===== src/rtl/ni_pkg.sv =====
// ----------------------------------------------------------------------------
// ni_pkg
// Shared definitions for the network-interface flit packetizer/depacketizer:
// flit field widths, flit type codes, receive FSM state encoding and a helper
// that sizes the per-packet word address from the maximum body length.
// ----------------------------------------------------------------------------
package ni_pkg;

    localparam int FLIT_W    = 18;
    localparam int PAYLOAD_W = 16;
    localparam int ADDR_W    = 8;

    // Flit type field, flit[17:16]
    localparam logic [1:0] FLIT_IDLE = 2'b00;
    localparam logic [1:0] FLIT_HEAD = 2'b01;
    localparam logic [1:0] FLIT_BODY = 2'b10;
    localparam logic [1:0] FLIT_TAIL = 2'b11;

    typedef enum logic [1:0] {
        ST_IDLE  = 2'd0,
        ST_BODY  = 2'd1,
        ST_FLUSH = 2'd2,
        ST_DROP  = 2'd3
    } rx_state_e;

    // Width of a 0-based index into a packet of up to max_body words.
    // Never returns 0 so a degenerate MAX_BODY=1 still yields a legal vector.
    function automatic int word_addr_w(input int max_body);
        return (max_body > 1) ? $clog2(max_body) : 1;
    endfunction

endpackage


===== src/rtl/ni_flit_depacketizer_if.sv =====
// ----------------------------------------------------------------------------
// ni_flit_depacketizer_if
// Bundles the two streaming channels of the receive NI:
//   flit channel : flit_in[17:0], flit_valid  -> ; <- flit_ready
//   word channel : data_out[15:0], word_addr, data_valid -> ; <- data_ready
// modport slave  : the depacketizer (consumes flits, produces words)
// modport master : the environment (router side + SRAM write side)
// ----------------------------------------------------------------------------
interface ni_flit_depacketizer_if #(
    parameter int MAX_BODY = 16
);
    localparam int AW = ni_pkg::word_addr_w(MAX_BODY);

    logic [ni_pkg::FLIT_W-1:0]    flit_in;
    logic                         flit_valid;
    logic                         flit_ready;
    logic [ni_pkg::PAYLOAD_W-1:0] data_out;
    logic [AW-1:0]                word_addr;
    logic                         data_valid;
    logic                         data_ready;

    modport slave (
        input  flit_in, flit_valid, data_ready,
        output flit_ready, data_out, word_addr, data_valid
    );

    modport master (
        output flit_in, flit_valid, data_ready,
        input  flit_ready, data_out, word_addr, data_valid
    );

endinterface


===== src/rtl/ni_out_slot.sv =====
// ----------------------------------------------------------------------------
// ni_out_slot
// Single-entry valid/ready holding register.
//   clk, reset     : clock, asynchronous active-low reset
//   load/load_data : write a new entry (caller only loads when free=1)
//   ready          : downstream accepts the entry when valid && ready
//   valid/data     : held entry, stable until accepted
//   free           : slot can take a load this cycle (empty or draining)
// A load and a drain in the same cycle replace the entry and keep valid high.
// ----------------------------------------------------------------------------
module ni_out_slot #(
    parameter int W = 16
) (
    input  logic         clk,
    input  logic         reset,
    input  logic         load,
    input  logic [W-1:0] load_data,
    input  logic         ready,
    output logic         valid,
    output logic [W-1:0] data,
    output logic         free
);

    logic         valid_q, valid_d;
    logic [W-1:0] data_q, data_d;

    always_comb begin
        valid_d = valid_q;
        data_d  = data_q;
        if (load) begin
            valid_d = 1'b1;
            data_d  = load_data;
        end else if (ready) begin
            valid_d = 1'b0;
        end
    end

    always_ff @(posedge clk or negedge reset) begin
        if (!reset) begin
            valid_q <= 1'b0;
            data_q  <= '0;
        end else begin
            valid_q <= valid_d;
            data_q  <= data_d;
        end
    end

    assign valid = valid_q;
    assign data  = data_q;
    assign free  = !valid_q || ready;

endmodule


===== src/rtl/ni_flit_depacketizer.sv =====
// ----------------------------------------------------------------------------
// ni_flit_depacketizer
// Receive-side NI: strips the head flit, filters on destination address,
// delivers body payloads as indexed 16-bit words and verifies the XOR
// checksum carried in the tail.
//   clk, reset : clock, asynchronous active-low reset
//   bus        : flit channel in, word channel out (ni_flit_depacketizer_if)
//   src_addr   : source of the current/last accepted head
//   packet_end : one-cycle pulse once the last word of a good packet is taken
//   pkt_len    : body word count, valid with packet_end
//   csum_err   : tail checksum mismatch, valid with packet_end
//   proto_err  : one-cycle pulse on an out-of-place flit or body overflow
// ----------------------------------------------------------------------------
module ni_flit_depacketizer
    import ni_pkg::*;
#(
    parameter logic [ADDR_W-1:0] NODE_ADDR = 8'h00,
    parameter int                MAX_BODY  = 16
) (
    input  logic                          clk,
    input  logic                          reset,
    ni_flit_depacketizer_if.slave         bus,
    output logic [ADDR_W-1:0]             src_addr,
    output logic                          packet_end,
    output logic [word_addr_w(MAX_BODY):0] pkt_len,
    output logic                          csum_err,
    output logic                          proto_err
);

    localparam int AW = word_addr_w(MAX_BODY);
    localparam int CW = AW + 1;
    localparam logic [CW-1:0] CNT_MAX = CW'(MAX_BODY);

    rx_state_e              state_q, state_d;
    logic [CW-1:0]          cnt_q, cnt_d;
    logic [PAYLOAD_W-1:0]   csum_q, csum_d;
    logic                   csum_err_r_q, csum_err_r_d;
    logic [ADDR_W-1:0]      src_addr_q, src_addr_d;
    logic                   packet_end_q, packet_end_d;
    logic [CW-1:0]          pkt_len_q, pkt_len_d;
    logic                   csum_err_q, csum_err_d;
    logic                   proto_err_q, proto_err_d;

    logic [1:0]             flit_type;
    logic [PAYLOAD_W-1:0]   payload;
    logic                   ready_c;
    logic                   flit_ready_c;
    logic                   flit_acc;
    logic                   head_seen;
    logic                   slot_load;
    logic                   slot_valid;
    logic                   slot_free;
    logic [PAYLOAD_W+AW-1:0] slot_in;
    logic [PAYLOAD_W+AW-1:0] slot_out;

    assign flit_type = bus.flit_in[FLIT_W-1 -: 2];
    assign payload   = bus.flit_in[PAYLOAD_W-1:0];

    ni_out_slot #(
        .W(PAYLOAD_W + AW)
    ) u_slot (
        .clk       (clk),
        .reset     (reset),
        .load      (slot_load),
        .load_data (slot_in),
        .ready     (bus.data_ready),
        .valid     (slot_valid),
        .data      (slot_out),
        .free      (slot_free)
    );

    always_comb begin
        state_d      = state_q;
        cnt_d        = cnt_q;
        csum_d       = csum_q;
        csum_err_r_d = csum_err_r_q;
        src_addr_d   = src_addr_q;
        packet_end_d = 1'b0;
        pkt_len_d    = pkt_len_q;
        csum_err_d   = csum_err_q;
        proto_err_d  = 1'b0;
        slot_load    = 1'b0;
        slot_in      = {cnt_q[AW-1:0], payload};
        head_seen    = 1'b0;

        case (state_q)
            ST_IDLE:  ready_c = 1'b1;
            ST_BODY:  ready_c = slot_free;
            ST_DROP:  ready_c = 1'b1;
            default:  ready_c = 1'b0;
        endcase
        // Hold off the router while reset is asserted.
        flit_ready_c = ready_c && reset;
        flit_acc     = bus.flit_valid && flit_ready_c;

        case (state_q)
            ST_IDLE: begin
                if (flit_acc) begin
                    if (flit_type == FLIT_HEAD) begin
                        head_seen = 1'b1;
                    end else if (flit_type != FLIT_IDLE) begin
                        proto_err_d = 1'b1;
                    end
                end
            end
            ST_BODY: begin
                if (flit_acc) begin
                    case (flit_type)
                        FLIT_HEAD: begin
                            // Abandon the open packet; the head is re-evaluated below.
                            proto_err_d = 1'b1;
                            head_seen   = 1'b1;
                        end
                        FLIT_BODY: begin
                            if (cnt_q < CNT_MAX) begin
                                slot_load = 1'b1;
                                cnt_d     = cnt_q + CW'(1);
                                csum_d    = csum_q ^ payload;
                            end else begin
                                proto_err_d = 1'b1;
                                state_d     = ST_DROP;
                            end
                        end
                        FLIT_TAIL: begin
                            csum_err_r_d = (csum_q != payload);
                            state_d      = ST_FLUSH;
                        end
                        default: ;
                    endcase
                end
            end
            ST_FLUSH: begin
                // Two-phase: raise packet_end once the slot empties, then
                // return to IDLE while packet_end is visible, so the next
                // head is taken the cycle after the pulse.
                if (packet_end_q) begin
                    state_d = ST_IDLE;
                end else if (slot_free) begin
                    packet_end_d = 1'b1;
                    pkt_len_d    = cnt_q;
                    csum_err_d   = csum_err_r_q;
                end
            end
            ST_DROP: begin
                if (flit_acc) begin
                    if (flit_type == FLIT_HEAD) begin
                        proto_err_d = 1'b1;
                        head_seen   = 1'b1;
                    end else if (flit_type == FLIT_TAIL) begin
                        state_d = ST_IDLE;
                    end
                end
            end
            default: state_d = ST_IDLE;
        endcase

        if (head_seen) begin
            src_addr_d = payload[ADDR_W-1:0];
            if (payload[PAYLOAD_W-1:ADDR_W] == NODE_ADDR) begin
                state_d = ST_BODY;
                cnt_d   = '0;
                csum_d  = '0;
            end else begin
                state_d = ST_DROP;
            end
        end
    end

    always_ff @(posedge clk or negedge reset) begin
        if (!reset) begin
            state_q      <= ST_IDLE;
            cnt_q        <= '0;
            csum_q       <= '0;
            csum_err_r_q <= 1'b0;
            src_addr_q   <= '0;
            packet_end_q <= 1'b0;
            pkt_len_q    <= '0;
            csum_err_q   <= 1'b0;
            proto_err_q  <= 1'b0;
        end else begin
            state_q      <= state_d;
            cnt_q        <= cnt_d;
            csum_q       <= csum_d;
            csum_err_r_q <= csum_err_r_d;
            src_addr_q   <= src_addr_d;
            packet_end_q <= packet_end_d;
            pkt_len_q    <= pkt_len_d;
            csum_err_q   <= csum_err_d;
            proto_err_q  <= proto_err_d;
        end
    end

    assign bus.flit_ready = flit_ready_c;
    assign bus.data_valid = slot_valid;
    assign bus.data_out   = slot_out[PAYLOAD_W-1:0];
    assign bus.word_addr  = slot_out[PAYLOAD_W +: AW];
    assign src_addr       = src_addr_q;
    assign packet_end     = packet_end_q;
    assign pkt_len        = pkt_len_q;
    assign csum_err       = csum_err_q;
    assign proto_err      = proto_err_q;

endmodule


===== src/flat_wrapper.sv =====
// flat-port wrapper written by rule: the top's interface ports become plain ports
module ni_flit_depacketizer_flat import ni_pkg::*;
#(
    parameter logic [ADDR_W-1:0] NODE_ADDR = 8'h00,
    parameter int                MAX_BODY  = 16
)
  (clk, reset, src_addr, packet_end, pkt_len, csum_err, proto_err, bus_flit_in, bus_flit_valid, bus_data_ready, bus_flit_ready, bus_data_out, bus_word_addr, bus_data_valid);
  ni_flit_depacketizer_if #(.MAX_BODY(MAX_BODY)) bus_i ();
  input  logic clk;
  input  logic reset;
  output logic [ADDR_W-1:0] src_addr;
  output logic packet_end;
  output logic [word_addr_w(MAX_BODY):0] pkt_len;
  output logic csum_err;
  output logic proto_err;
  input wire logic [$bits(bus_i.flit_in)-1:0] bus_flit_in;
  input wire logic [$bits(bus_i.flit_valid)-1:0] bus_flit_valid;
  input wire logic [$bits(bus_i.data_ready)-1:0] bus_data_ready;
  output wire logic [$bits(bus_i.flit_ready)-1:0] bus_flit_ready;
  output wire logic [$bits(bus_i.data_out)-1:0] bus_data_out;
  output wire logic [$bits(bus_i.word_addr)-1:0] bus_word_addr;
  output wire logic [$bits(bus_i.data_valid)-1:0] bus_data_valid;
  assign bus_i.flit_in = bus_flit_in;
  assign bus_i.flit_valid = bus_flit_valid;
  assign bus_i.data_ready = bus_data_ready;
  assign bus_flit_ready = bus_i.flit_ready;
  assign bus_data_out = bus_i.data_out;
  assign bus_word_addr = bus_i.word_addr;
  assign bus_data_valid = bus_i.data_valid;
  ni_flit_depacketizer #(.NODE_ADDR(NODE_ADDR), .MAX_BODY(MAX_BODY)) u_core (.clk(clk), .reset(reset), .bus(bus_i), .src_addr(src_addr), .packet_end(packet_end), .pkt_len(pkt_len), .csum_err(csum_err), .proto_err(proto_err));
endmodule

===== config.mk =====
export PLATFORM = ihp-sg13g2
export DESIGN_NAME = ni_flit_depacketizer_flat
export DESIGN_NICKNAME = d
export VERILOG_FILES = /design/src/rtl/ni_pkg.sv /design/src/rtl/ni_flit_depacketizer_if.sv /design/src/rtl/ni_out_slot.sv /design/src/rtl/ni_flit_depacketizer.sv /design/src/flat_wrapper.sv
export SDC_FILE = /design/constraint.sdc
export NUM_CORES = 1
export LEC_CHECK = 0
export BUFFER_PORTS_ARGS = -buffer_cell sg13g2_buf_4
export CORE_AREA = 20 20 115 118
export CTS_CLUSTER_DIAMETER = 120
export DETAILED_ROUTE_END_ITERATION = 8
export DIE_AREA = 0 0 135 138
export HOLD_SLACK_MARGIN = 0.08
export PLACE_DENSITY_LB_ADDON = 0.12
export SLEW_MARGIN = 20
export SYNTH_ARGS = -nofsm -noshare
export SYNTH_HDL_FRONTEND = slang
export SYNTH_SLANG_ARGS = --single-unit

===== constraint.sdc =====
create_clock -name clk -period 3.5 [get_ports clk]
set_clock_uncertainty 0.1 [all_clocks]
set_input_delay 0.7 -clock clk [delete_from_list [all_inputs] [get_ports clk]]
set_output_delay 0.7 -clock clk [all_outputs]
set_load 0.01 [all_outputs]

; Word-level counts from Yosys, hierarchy flattened
; Index checks and enable logic that the tools add are counted.
[op_classes]
addsub = 1
magnitude_cmp = 1
n_mux = 42
bitwise_logic = 2
n_reduce_logical = 14
eq_ne = 14
[ops]
columns = operator, count
row1 = two-way mux 16 bit, 6
row2 = two-way mux 5 bit, 6
row3 = two-way mux 1 bit, 17
row4 = two-way mux 2 bit, 8
row5 = != test 16 bit, 1
row6 = XOR 16 bit, 1
row7 = "!= test 3 x 1 -> 1 bit, second input constant", 4
row8 = "equality test 2 bit, second input constant", 4
row9 = zero test 8 bit, 1
row10 = AND reduction 8 bit, 1
row11 = case mux 2 bit (3 select lines), 1
row12 = AND reduction 3 bit, 2
row13 = "adder 5 x 1 -> 5 bit, second input constant", 1
row14 = "< comparator 5 bit, second input constant", 1
row15 = "equality test 2 x 1 -> 1 bit, second input constant", 2
row16 = "!= test 4 x 1 -> 1 bit, second input constant", 1
row17 = "!= test 4 x 3 -> 1 bit, second input constant", 1
row18 = case mux 1 bit (2 select lines), 2
row19 = case mux 2 bit (2 select lines), 1
row20 = nonzero test 2 bit, 2
row21 = nonzero test 4 bit, 1
row22 = "!= test 3 x 2 -> 1 bit, second input constant", 1
row23 = case mux 1 bit (3 select lines), 1
row24 = OR reduction 3 bit, 1
row25 = 6 further kinds, 7
[word_totals]
inputBits = 22
word_cells = 85
out_inout_bits = 38
ff_bits = 61

; Longest topological paths before layout
; Gate-level depths: netlist of run 1.
[depth]
depth_word = 9
ltp_mapped = 7
ltp_nobuf = 4

; Modules after synthesis
; Synthesis of run 1 repeated with hierarchy kept, for this count alone.
[unflattened]
cells_unflattened = 249
hier_area_um2 = 5274.5
[modules_own_cells]
columns = module, seq_area_each_um2, cells_each, n_inst, area_each_um2
row1 = ni_flit_depacketizer, 1959.6, 204, 1, 3772.1
row2 = ni_out_slot, 1028.8, 45, 1, 1502.3

; Least setup slack after synthesis of run 1
; No wires, ideal clock.
[synth_timing]
kind = in2out
start = in bus_data_ready
end = out bus_flit_ready
stages = 3
required_ns = 2.700
arrival_time_ns = 1.101
path_slack_ns = 1.599
path_buffers = 0
path_cell_list = nand3b_1 > o21ai_1 > nor2_1
[synth_between]
elab_chain_len = 3
[synth_rtl]
columns = element, line
row1 = from (decl), flat_wrapper.sv:18  ; input wire logic [$bits(bus_i.data_ready)-1:0] bus_data_ready;
row2 = logical OR 1 bit, ni_out_slot.sv:50  ; assign free = !valid_q || ready;
row3 = case mux 1 bit (2 select lines), ni_flit_depacketizer.sv:86  ; case (state_q)
row4 = logical AND 1 bit, ni_flit_depacketizer.sv:93  ; flit_ready_c = ready_c && reset;
row5 = to (decl), flat_wrapper.sv:19  ; output wire logic [$bits(bus_i.flit_ready)-1:0] bus_flit_ready;
; No other way between the ends.

; Worst setup path in the final report of run 1
; Ends and elaborated chain as after synthesis.

==> results.cfg, run 1 <==
[synthesis]
synth_xor_area_share_pct = 4.74
yosysWarnings = 1
synth-compound-area-share_pct = 11.6
netlist_instances = 271
avgSynthCellArea_um2 = 19.2
ys_seq_elements = 61
synthSimpleGateAreaFrac_pct = 15.2
syn-num-nets = 293
yosys.cell_types.count = 28
seq_area_frac_synth_pct = 57.4
synthMuxAreaShare_pct = 5.58
synth_comb_area_leader = simple AND/OR/NAND/NOR gates
netlist_area_um2 = 5200

[finish]
multi_input_area_um2 = 1930
area_delta_synth_final_pct = 24.9
final_util_pct = 72.7
seqCellArea_um2 = 2990
layout-drive-gt1-share_pct = 22.8
n_fill_cell = 407
diodes = 0
nets = 385

[power_and_ir_drop]
power_frac_clock_pct = 22.2
sw_frac_of_total_pct = 20.5
p_seq_share_pct = 57.4
p_int_w = 0.00192
combPwrFrac_pct = 20.4
switchingPower_w = 0.000495
ir_worst_vdd_v = 0.00351
p_total_w = 0.00242
cellLeakagePower_nw = 200
power_density_nw_per_um2 = 372

[critical_path]
ff2ff_setup_slack_ns = 1.76
timing.rr.end = u_core.csum_q[5]
cp-start-kind = input port
required_ns = 2.70
r2r-start = u_core.state_q[1]
path_max_fanout = 5
arrival_ns = 1.30
ff2ff_path_depth = 8
crit_type = input port to output pin
endpoint_kind = output pin

[worst_hold_path]
min_path_type = flip-flop to flip-flop
whs_endpoint = u_core.u_slot.data[8]
min_from = u_core.u_slot.data[8]
whs_path_depth = 2

[placed_design]
dpl.hpwl_um = 7070
gp_congestion = 0.493
io_buffers = 59

[timing]
tightest_slew_ns = 0.363
drv_fanout = 1
finalCritPeriodShare_pct = 60.0
period_needed_ns = 2.10
rsz0062_at_grt = no
finalSetupViolations = 0
max_clock_freq_mhz = 477
slew_headroom_pct = 85.5
maxSlewViolCount = 0
final.setup.tns_ns = 0
hold_viol_final = 0

[global_routing]
grt_pass1_wl_um = 14700
grt_remaining_overflow = 0
grt.total_usage_pct = 7.10
antenna_found_initial = 0
grt_max_degree = 17
grt_pass1_vias = 2375

[route]
ant_nets = 0
wl_per_cell_um = 24.9
drt_iter0_drc = 164
viasPerCell = 5.97
drtPass1Iterations = 4
drcViolationCount = 0
drt-total-wl_um = 9070
vias = 2174

[floorplan]
n_tap_cell = 0
die_y_um = 138
core-area_um2 = 8940
die_w_um = 135
start_util_pct = 58.2
io_pins = 60
rows = 25
dieArea_um2 = 18600

[clock_tree]
clk_root_buffer_cell = buf_4
cts_tree = done
clkTransAtPathRegs_ns = 0.03
clk_latency_ns = 0.33
postCtsSetupRepairBufs = 0
cts_resized = 0
clock_path_buffers = 2
cts_sinks = 61
ctsHoldBuffers = 0
htreeDepth = 4
cts_buffers = 17

[flow_run]
maxCapViolCount = 0

[outcome]
status = finished with violations
violations = max-fanout violations
logic make-up after synthesis:
family,after synthesis
DFF,61
buffers and inverters,35
xor gates and xnor gates,17
and+or+nand+nor,76
muxes,16
AOI/OAI and AO/OA,66
Yosys cell counts, drive strengths merged:
| master | number | area share (%) |
|---|---|---|
| nor2b | 1 | 0.24 |
| mux2 | 16 | 5.6 |
| nand3 | 2 | 0.35 |
| inv | 23 | 2.4 |
| a21oi | 22 | 3.8 |
| nand4 | 3 | 0.63 |
| a21o | 2 | 0.49 |
| nor3 | 5 | 1.2 |
| xor2 | 16 | 4.5 |
| or2 | 1 | 0.17 |
| nand2 | 22 | 3.1 |
| buf | 12 | 3.0 |
| dfrbpq | 61 | 57 |
| nor2 | 7 | 0.98 |
| nor4 | 9 | 2.3 |
| xnor2 | 1 | 0.28 |
| and3 | 1 | 0.24 |
| or4 | 1 | 0.28 |
| nand2b | 4 | 0.80 |
| nand3b | 20 | 4.9 |
| o21ai | 42 | 7.3 |
placed cells by master (no fill, tap or decap), types with 3 or more instances in the layout:
cell	netlist	layout
nor2_1	7	7
buf_8	2	16
nand3b_1	20	20
nand2b_1	3	3
nor4_1	7	7
buf_1	2	26
buf_4	4	60
inv_1	23	26
nand4_1	3	3
xor2_1	16	16
a21oi_1	22	22
o21ai_1	42	42
dfrbpq_1	61	61
nor3_1	3	3
nand2_1	21	21
mux2_1	16	16
per-stage QoR:
step | instances | hold WS, ns | cell area [um2] | setup slack [ns]
after floorplan | 271 | 0.180 | 5200 | 1.60
after global placement | 344 | 0.175 | 6090 | 1.37
after detailed placement | 344 | 0.183 | 6090 | 1.32
after CTS | 364 | 0.192 | 6500 | 1.40
after global routing | 364 | 0.205 | 6500 | 1.34
final | 364 | 0.186 | 6500 | 1.40
layer usage:
layer / wire, um / global-route usage [%] / vias up
Metal1: - / - / 1171
Metal2: 4910 / 17.6 / 979
Metal3: 4050 / 11.4 / 24
Metal4: 106 / 0 / 0
Metal5: 0 / 0 / -
power groups by stage:
stage	Sequential [W]	Combinational [W]	Clock [W]
2_1_floorplan	0.00140	0.000242	0
3_3_place_gp	0.00139	0.000493	0
3_5_place_dp	0.00140	0.000502	0
4_1_cts	0.00139	0.000504	0.000546
5_1_grt	0.00141	0.000543	0.000569
6_report	0.00139	0.000494	0.000536
worst max path at each step:
stage	from	endpoint	cells after the start	slack [ns]
5_1_grt	bus_data_ready	bus_flit_ready	5	1.34
6_report	bus_data_ready	bus_flit_ready	5	1.40
3_3_place_gp	bus_flit_in[17]	u_core.csum_q[6]	9	1.37
3_5_place_dp	bus_flit_in[17]	u_core.csum_q[5]	9	1.32
4_1_cts	bus_data_ready	bus_flit_ready	5	1.40
2_1_floorplan	bus_data_ready	bus_flit_ready	3	1.60
area by class of cell:
class	instances	area share (%)
flip-flops and latches	61	46.0
multi-input cells	175	29.7
repair buffers	85	16.1
clock buffers	17	6.03
inverters	23	1.93
clock inverters	3	0.251
sequential cells by signal, indices dropped and copies added, names as in the netlist:
| register | count |
|---|---|
| u_core.state_q | 2 |
| u_core.csum_q | 16 |
| u_core.csum_err_r_q | 1 |
| u_core.csum_err | 1 |
| u_core.u_slot.data | 20 |
| u_core.src_addr | 8 |
| u_core.pkt_len | 5 |
| u_core.cnt_q | 5 |
| u_core.packet_end | 1 |
| u_core.u_slot.valid | 1 |
| u_core.proto_err | 1 |
critical path, cell delays in order:
cell      delay, ns
buf_4          0.06
nand3b_1       0.09
o21ai_1        0.27
nor2_1         0.09
buf_4          0.09
No activity file was read; power rests on OpenSTA's default activity.
==> run 2, diff against run 1 <==
--- a/config.mk
+++ b/config.mk
@@ -6,10 +6,10 @@
 export NUM_CORES = 1
 export LEC_CHECK = 0
 export BUFFER_PORTS_ARGS = -buffer_cell sg13g2_buf_4
-export CORE_AREA = 20 20 115 118
+export CORE_AREA = 20 20 123 126
 export CTS_CLUSTER_DIAMETER = 120
 export DETAILED_ROUTE_END_ITERATION = 8
-export DIE_AREA = 0 0 135 138
+export DIE_AREA = 0 0 143 146
 export HOLD_SLACK_MARGIN = 0.08
 export PLACE_DENSITY_LB_ADDON = 0.12
 export SLEW_MARGIN = 20
==> constraint.sdc (replaced) <==
create_clock -name clk -period 1.9 [get_ports clk]
set_clock_uncertainty 0.1 [all_clocks]
set_input_delay 0.38 -clock clk [delete_from_list [all_inputs] [get_ports clk]]
set_output_delay 0.38 -clock clk [all_outputs]
set_load 0.01 [all_outputs]
==> run 2 against run 1 <==
Compared with the run above: the run still ends with max-fanout violations unresolved; register-to-register slack worse by 1.3 ns; die area is 12% higher; global-route usage is 0.68 points lower; clock power is 85% higher; non-clock buffer count stayed put; critical path type is now flip-flop to output pin.
==> results.cfg, run 2 (synthesis gave the netlist of run 1 again) <==
[outcome]
status = finished with violations
violations = max-fanout violations

[finish]
layout_commonest_cell = buf_4
area_delta_synth_final_pct = 25.3
largest_reg_flops = 20
diodes = 0
layout_common_cells = buf_4 (62), dfrbpq_1 (61), o21ai_1 (42)
layout-drive-gt1-share_pct = 23.9
nets = 385

[floorplan]
io_pins = 60
dieArea_um2 = 20900
die_y_um = 146
rows = 27
core-area_um2 = 10500
n_tap_cell = 0
die_w_um = 143
start_util_pct = 49.6

[placed_design]
dpl.hpwl_um = 7270
gp_congestion = 0.498
io_buffers = 59

[route]
drt_iter0_drc = 129
drtPass1Iterations = 4
viasPerCell = 5.99
vias = 2181
drcViolationCount = 0
ant_nets = 0
drt-total-wl_um = 9340
wl_per_cell_um = 25.7

[critical_path]
required_ns = 1.42
arrival_ns = 1.11
endpoint_kind = output pin
cp-start-kind = flip-flop
crit_type = flip-flop to output pin
path_max_fanout = 5

[clock_tree]
clock_path_buffers = 2
clkTransAtPathRegs_ns = 0.03
clk_root_buffer_cell = buf_4
clk_latency_ns = 0.33
ctsHoldBuffers = 0
cts_resized = 0
postCtsSetupRepairBufs = 0
cts_buffers = 17
htreeDepth = 4
cts_tree = done
cts_sinks = 61

[power_and_ir_drop]
ir_worst_vdd_v = 0.00451
p_total_w = 0.00445
power_density_nw_per_um2 = 683
cellLeakagePower_nw = 293

[timing]
maxSlewViolCount = 0
final.setup.tns_ns = 0
tightest_slew_ns = 0.324
finalCritPeriodShare_pct = 83.9
period_needed_ns = 1.59
finalSetupViolations = 0
rsz0062_at_grt = no
slew_headroom_pct = 87.1
drv_fanout = 1
hold_viol_final = 0
max_clock_freq_mhz = 627

[global_routing]
grt_max_degree = 17
antenna_found_initial = 0
grt_pass1_vias = 2258
grt.total_usage_pct = 6.42
grt_remaining_overflow = 0
grt_pass1_wl_um = 14600

[flow_run]
maxCapViolCount = 0

[worst_hold_path]
min_path_type = input port to asynchronous set/reset pin
run 2: metal layers:
layer   global-route usage, %  vias up  share of wire, %  wire length (um)
Metal5                      0        -                 0                 0
Metal2                   16.5      977                54              5080
Metal4                      0        0               1.6               154
Metal3                   9.84       34                44              4110
Metal1                      -     1170                 -                 -
run 2: path summary, 6_finish.rpt:
path,start,endpoint,slack (ns),depth (start not counted)
worst max-delay path,u_core.state_q[0],bus_flit_ready,0.31,4
worst min-delay path,reset,u_core.src_addr[1],0.15,1
worst max register to register,u_core.state_q[1],u_core.csum_q[6],0.45,6
worst min register to register,u_core.u_slot.data[14],u_core.u_slot.data[14],0.18,2
max in group asynchronous,reset,u_core.u_slot.data[11],0.76,4
min in group clk,bus_flit_in[10],u_core.csum_q[10],0.15,3
run 2: cell type report:
type / instances / area [um2]
multi-input cells: 175 / 1930
repair buffers: 85 / 1060
clock buffers: 17 / 392
fillers: 541 / 3970
flip-flops and latches: 61 / 2990
inverters: 23 / 125
clock inverters: 3 / 16.3
run 2: where the power goes:
group | switching [W] | internal [W] | total [W]
Combinational | 0.000345 | 0.000555 | 0.000900
Sequential | 0.000206 | 0.00235 | 0.00256
Clock | 0.000354 | 0.000637 | 0.000991
run 2: worst max-delay path, stage by stage, from the launching register on:
cell and delay, ns:
dfrbpq_1 0.22, nand3b_1 0.10, o21ai_1 0.28, nor2_1 0.09, buf_4 0.09
run 2: metrics by stage:
| step | setup slack (ns) | instances | util [%] | cell area (um2) | hold WS [ns] |
|---|---|---|---|---|---|
| floorplan | 0.594 | 271 | - | 5200 | 0.180 |
| global placement | 0.247 | 344 | 58.3 | 6110 | 0.179 |
| detailed placement | 0.225 | 344 | 58.3 | 6110 | 0.178 |
| CTS | 0.274 | 364 | 62.2 | 6520 | 0.137 |
| global route | 0.181 | 364 | 62.2 | 6520 | 0.121 |
| finish | 0.306 | 364 | 62.2 | 6520 | 0.149 |
==> run 3, diff against run 2 <==
--- a/config.mk
+++ b/config.mk
@@ -6,10 +6,10 @@
 export NUM_CORES = 1
 export LEC_CHECK = 0
 export BUFFER_PORTS_ARGS = -buffer_cell sg13g2_buf_4
-export CORE_AREA = 20 20 123 126
+export CORE_AREA = 20 20 119 122
 export CTS_CLUSTER_DIAMETER = 120
 export DETAILED_ROUTE_END_ITERATION = 8
-export DIE_AREA = 0 0 143 146
+export DIE_AREA = 0 0 139 142
 export HOLD_SLACK_MARGIN = 0.08
 export PLACE_DENSITY_LB_ADDON = 0.12
 export SLEW_MARGIN = 20
==> constraint.sdc (replaced) <==
create_clock -name clk -period 1.5 [get_ports clk]
set_clock_uncertainty 0.1 [all_clocks]
set_input_delay 0.3 -clock clk [delete_from_list [all_inputs] [get_ports clk]]
set_output_delay 0.3 -clock clk [all_outputs]
set_load 0.01 [all_outputs]
==> run 3 against run 2 <==
Compared with the run above: sequential power rose by 27%; worst setup slack got worse by 0.23 ns; largest cell class unchanged; register-to-register slack got worse by 0.32 ns; global-route usage rose by 0.75 points; non-clock buffer count grew 24; the run still ends with max-fanout violations unresolved.
==> results.cfg, run 3 (synthesis gave the netlist of run 1 again) <==
[power_and_ir_drop]
combPwrFrac_pct = 21.0
p_seq_share_pct = 56.9
sw_frac_of_total_pct = 20.7
ir_worst_vdd_v = 0.00702
power_frac_clock_pct = 22.1
cellLeakagePower_nw = 226
switchingPower_w = 0.00118
power_density_nw_per_um2 = 828
p_int_w = 0.00452

[placed_design]
gp_congestion = 0.498
io_buffers = 59
post-place-ws_ns = 0.0517
dpl.hpwl_um = 7150
dpl_cell_area_um2 = 6150

[outcome]
status = finished with violations
violations = max-fanout violations

[finish]
layout-drive-gt1-share_pct = 24.0
area_delta_synth_final_pct = 32.3
nets = 409
layout_common_cells = buf_4 (65), dfrbpq_1 (61), o21ai_1 (42)
largest_reg_flops = 20
layout_commonest_cell = buf_4
diodes = 0
fin_area_um2 = 6880

[critical_path]
path_max_fanout = 5
ff2ff_path_depth = 6
arrival_ns = 1.54
path_buf_inv = 3
slowest_stage = dlygate4sd3_1
worstPathCellList = dlygate4sd3_1, buf_4, nor4_1, nand2_2, nor4_2, buf_1, nor2_1
crit_type = input port to flip-flop
cp-start-kind = input port
required_ns = 1.61
endpoint_kind = flip-flop
crit_cells = 7
critical_path.top_delay_family = buffers and inverters
critPathMaxStageDelay_ns = 0.36

[global_routing]
grt_pass1_wl_um = 15400
grt.total_usage_pct = 7.16
antenna_found_initial = 0
grt_max_degree = 17
grt_remaining_overflow = 0
grt_pass1_vias = 2353

[floorplan]
start_util_pct = 53.8
rows = 26
io_pins = 60
core-area_um2 = 9670
dieArea_um2 = 19700
die_w_um = 139
die_y_um = 142
n_tap_cell = 0

[timing]
max_clock_freq_mhz = 701
slew_headroom_pct = 88.5
worst_hold_slack_ns = 0.111
tightest_slew_ns = 0.288
period_needed_ns = 1.43
finalCritPeriodShare_pct = 95.0
drv_fanout = 1
finalSetupViolations = 0
final.setup.tns_ns = 0
hold_viol_final = 0
rsz0062_at_grt = no
setup_ws_ns = 0.0744
maxSlewViolCount = 0

[route]
wl_per_cell_um = 25.3
ant_nets = 0
drtPass1Iterations = 4
drt-total-wl_um = 9810
viasPerCell = 6.03
drcViolationCount = 0
drt_iter0_drc = 149
vias = 2340

[clock_tree]
cts_sinks = 61
clock_path_buffers = 2
clk_root_buffer_cell = buf_4
htreeDepth = 4
clkTransAtPathRegs_ns = 0.03
clk_latency_ns = 0.33
cts_buffers = 17
cts_tree = done

[flow_run]
maxCapViolCount = 0

[worst_hold_path]
min_path_type = input port to flip-flop
whs_path_depth = 4
run 3: per-layer routing:
metal	wire length [um]	up-vias	track usage [%]
Metal1	-	1222	-
Metal3	4170	30	10.2
Metal4	143	0	0
Metal5	0	-	0
Metal2	5490	1088	19.8
run 3: power groups by stage:
stage	sequential (W)	combinational, W	clock (W)
floorplan	0.00326	0.000565	0
global placement	0.00325	0.00115	0
detailed placement	0.00326	0.00117	0
CTS	0.00325	0.00121	0.00128
global route	0.00329	0.00130	0.00134
finish	0.00324	0.00120	0.00126
run 3: worst min-delay path, cell delays in order:
cell	delay (ns)
buf_4	0.07
nor2_1	0.04
a21oi_1	0.04
o21ai_1	0.05
run 3: stage by stage:
stage | utilization (%) | power, W | cells
6_report | 71.2 | 0.00570 | 388
5_1_grt | 71.2 | 0.00594 | 388
4_1_cts | 70.8 | 0.00574 | 387
3_5_place_dp | 63.6 | 0.00444 | 349
3_3_place_gp | 63.6 | 0.00440 | 349
2_1_floorplan | - | 0.00382 | 271
run 3: final cells by class:
| type | instances | area [um2] |
|---|---|---|
| flip-flops and latches | 61 | 2990 |
| clock buffers | 17 | 392 |
| clock inverters | 3 | 16.3 |
| inverters | 23 | 125 |
| fillers | 454 | 2790 |
| repair buffers | 109 | 1420 |
| multi-input cells | 175 | 1950 |
run 3: worst paths after layout:
path	start	end	slack, ns
hold reg to reg	u_core.u_slot.data[10]	u_core.u_slot.data[10]	0.19
setup / recovery	bus_flit_in[10]	u_core.cnt_q[4]	0.07
min in group asynchronous	reset	u_core.u_slot.data[3]	0.25
max in group asynchronous	reset	u_core.csum_q[3]	0.48
hold / removal	bus_flit_in[17]	u_core.state_q[0]	0.11
setup reg to reg	u_core.state_q[0]	u_core.cnt_q[1]	0.13
run 3: what timing repair did:
| action | CTS | global route |
|---|---|---|
| resized for setup | 0 | 6 |
| hold endpoints to repair | 38 | 0 |
| setup buffers | 1 | 1 |
| setup endpoints to repair | 1 | 20 |
| hold buffers | 17 | 0 |
| pin swaps | 1 | 1 |
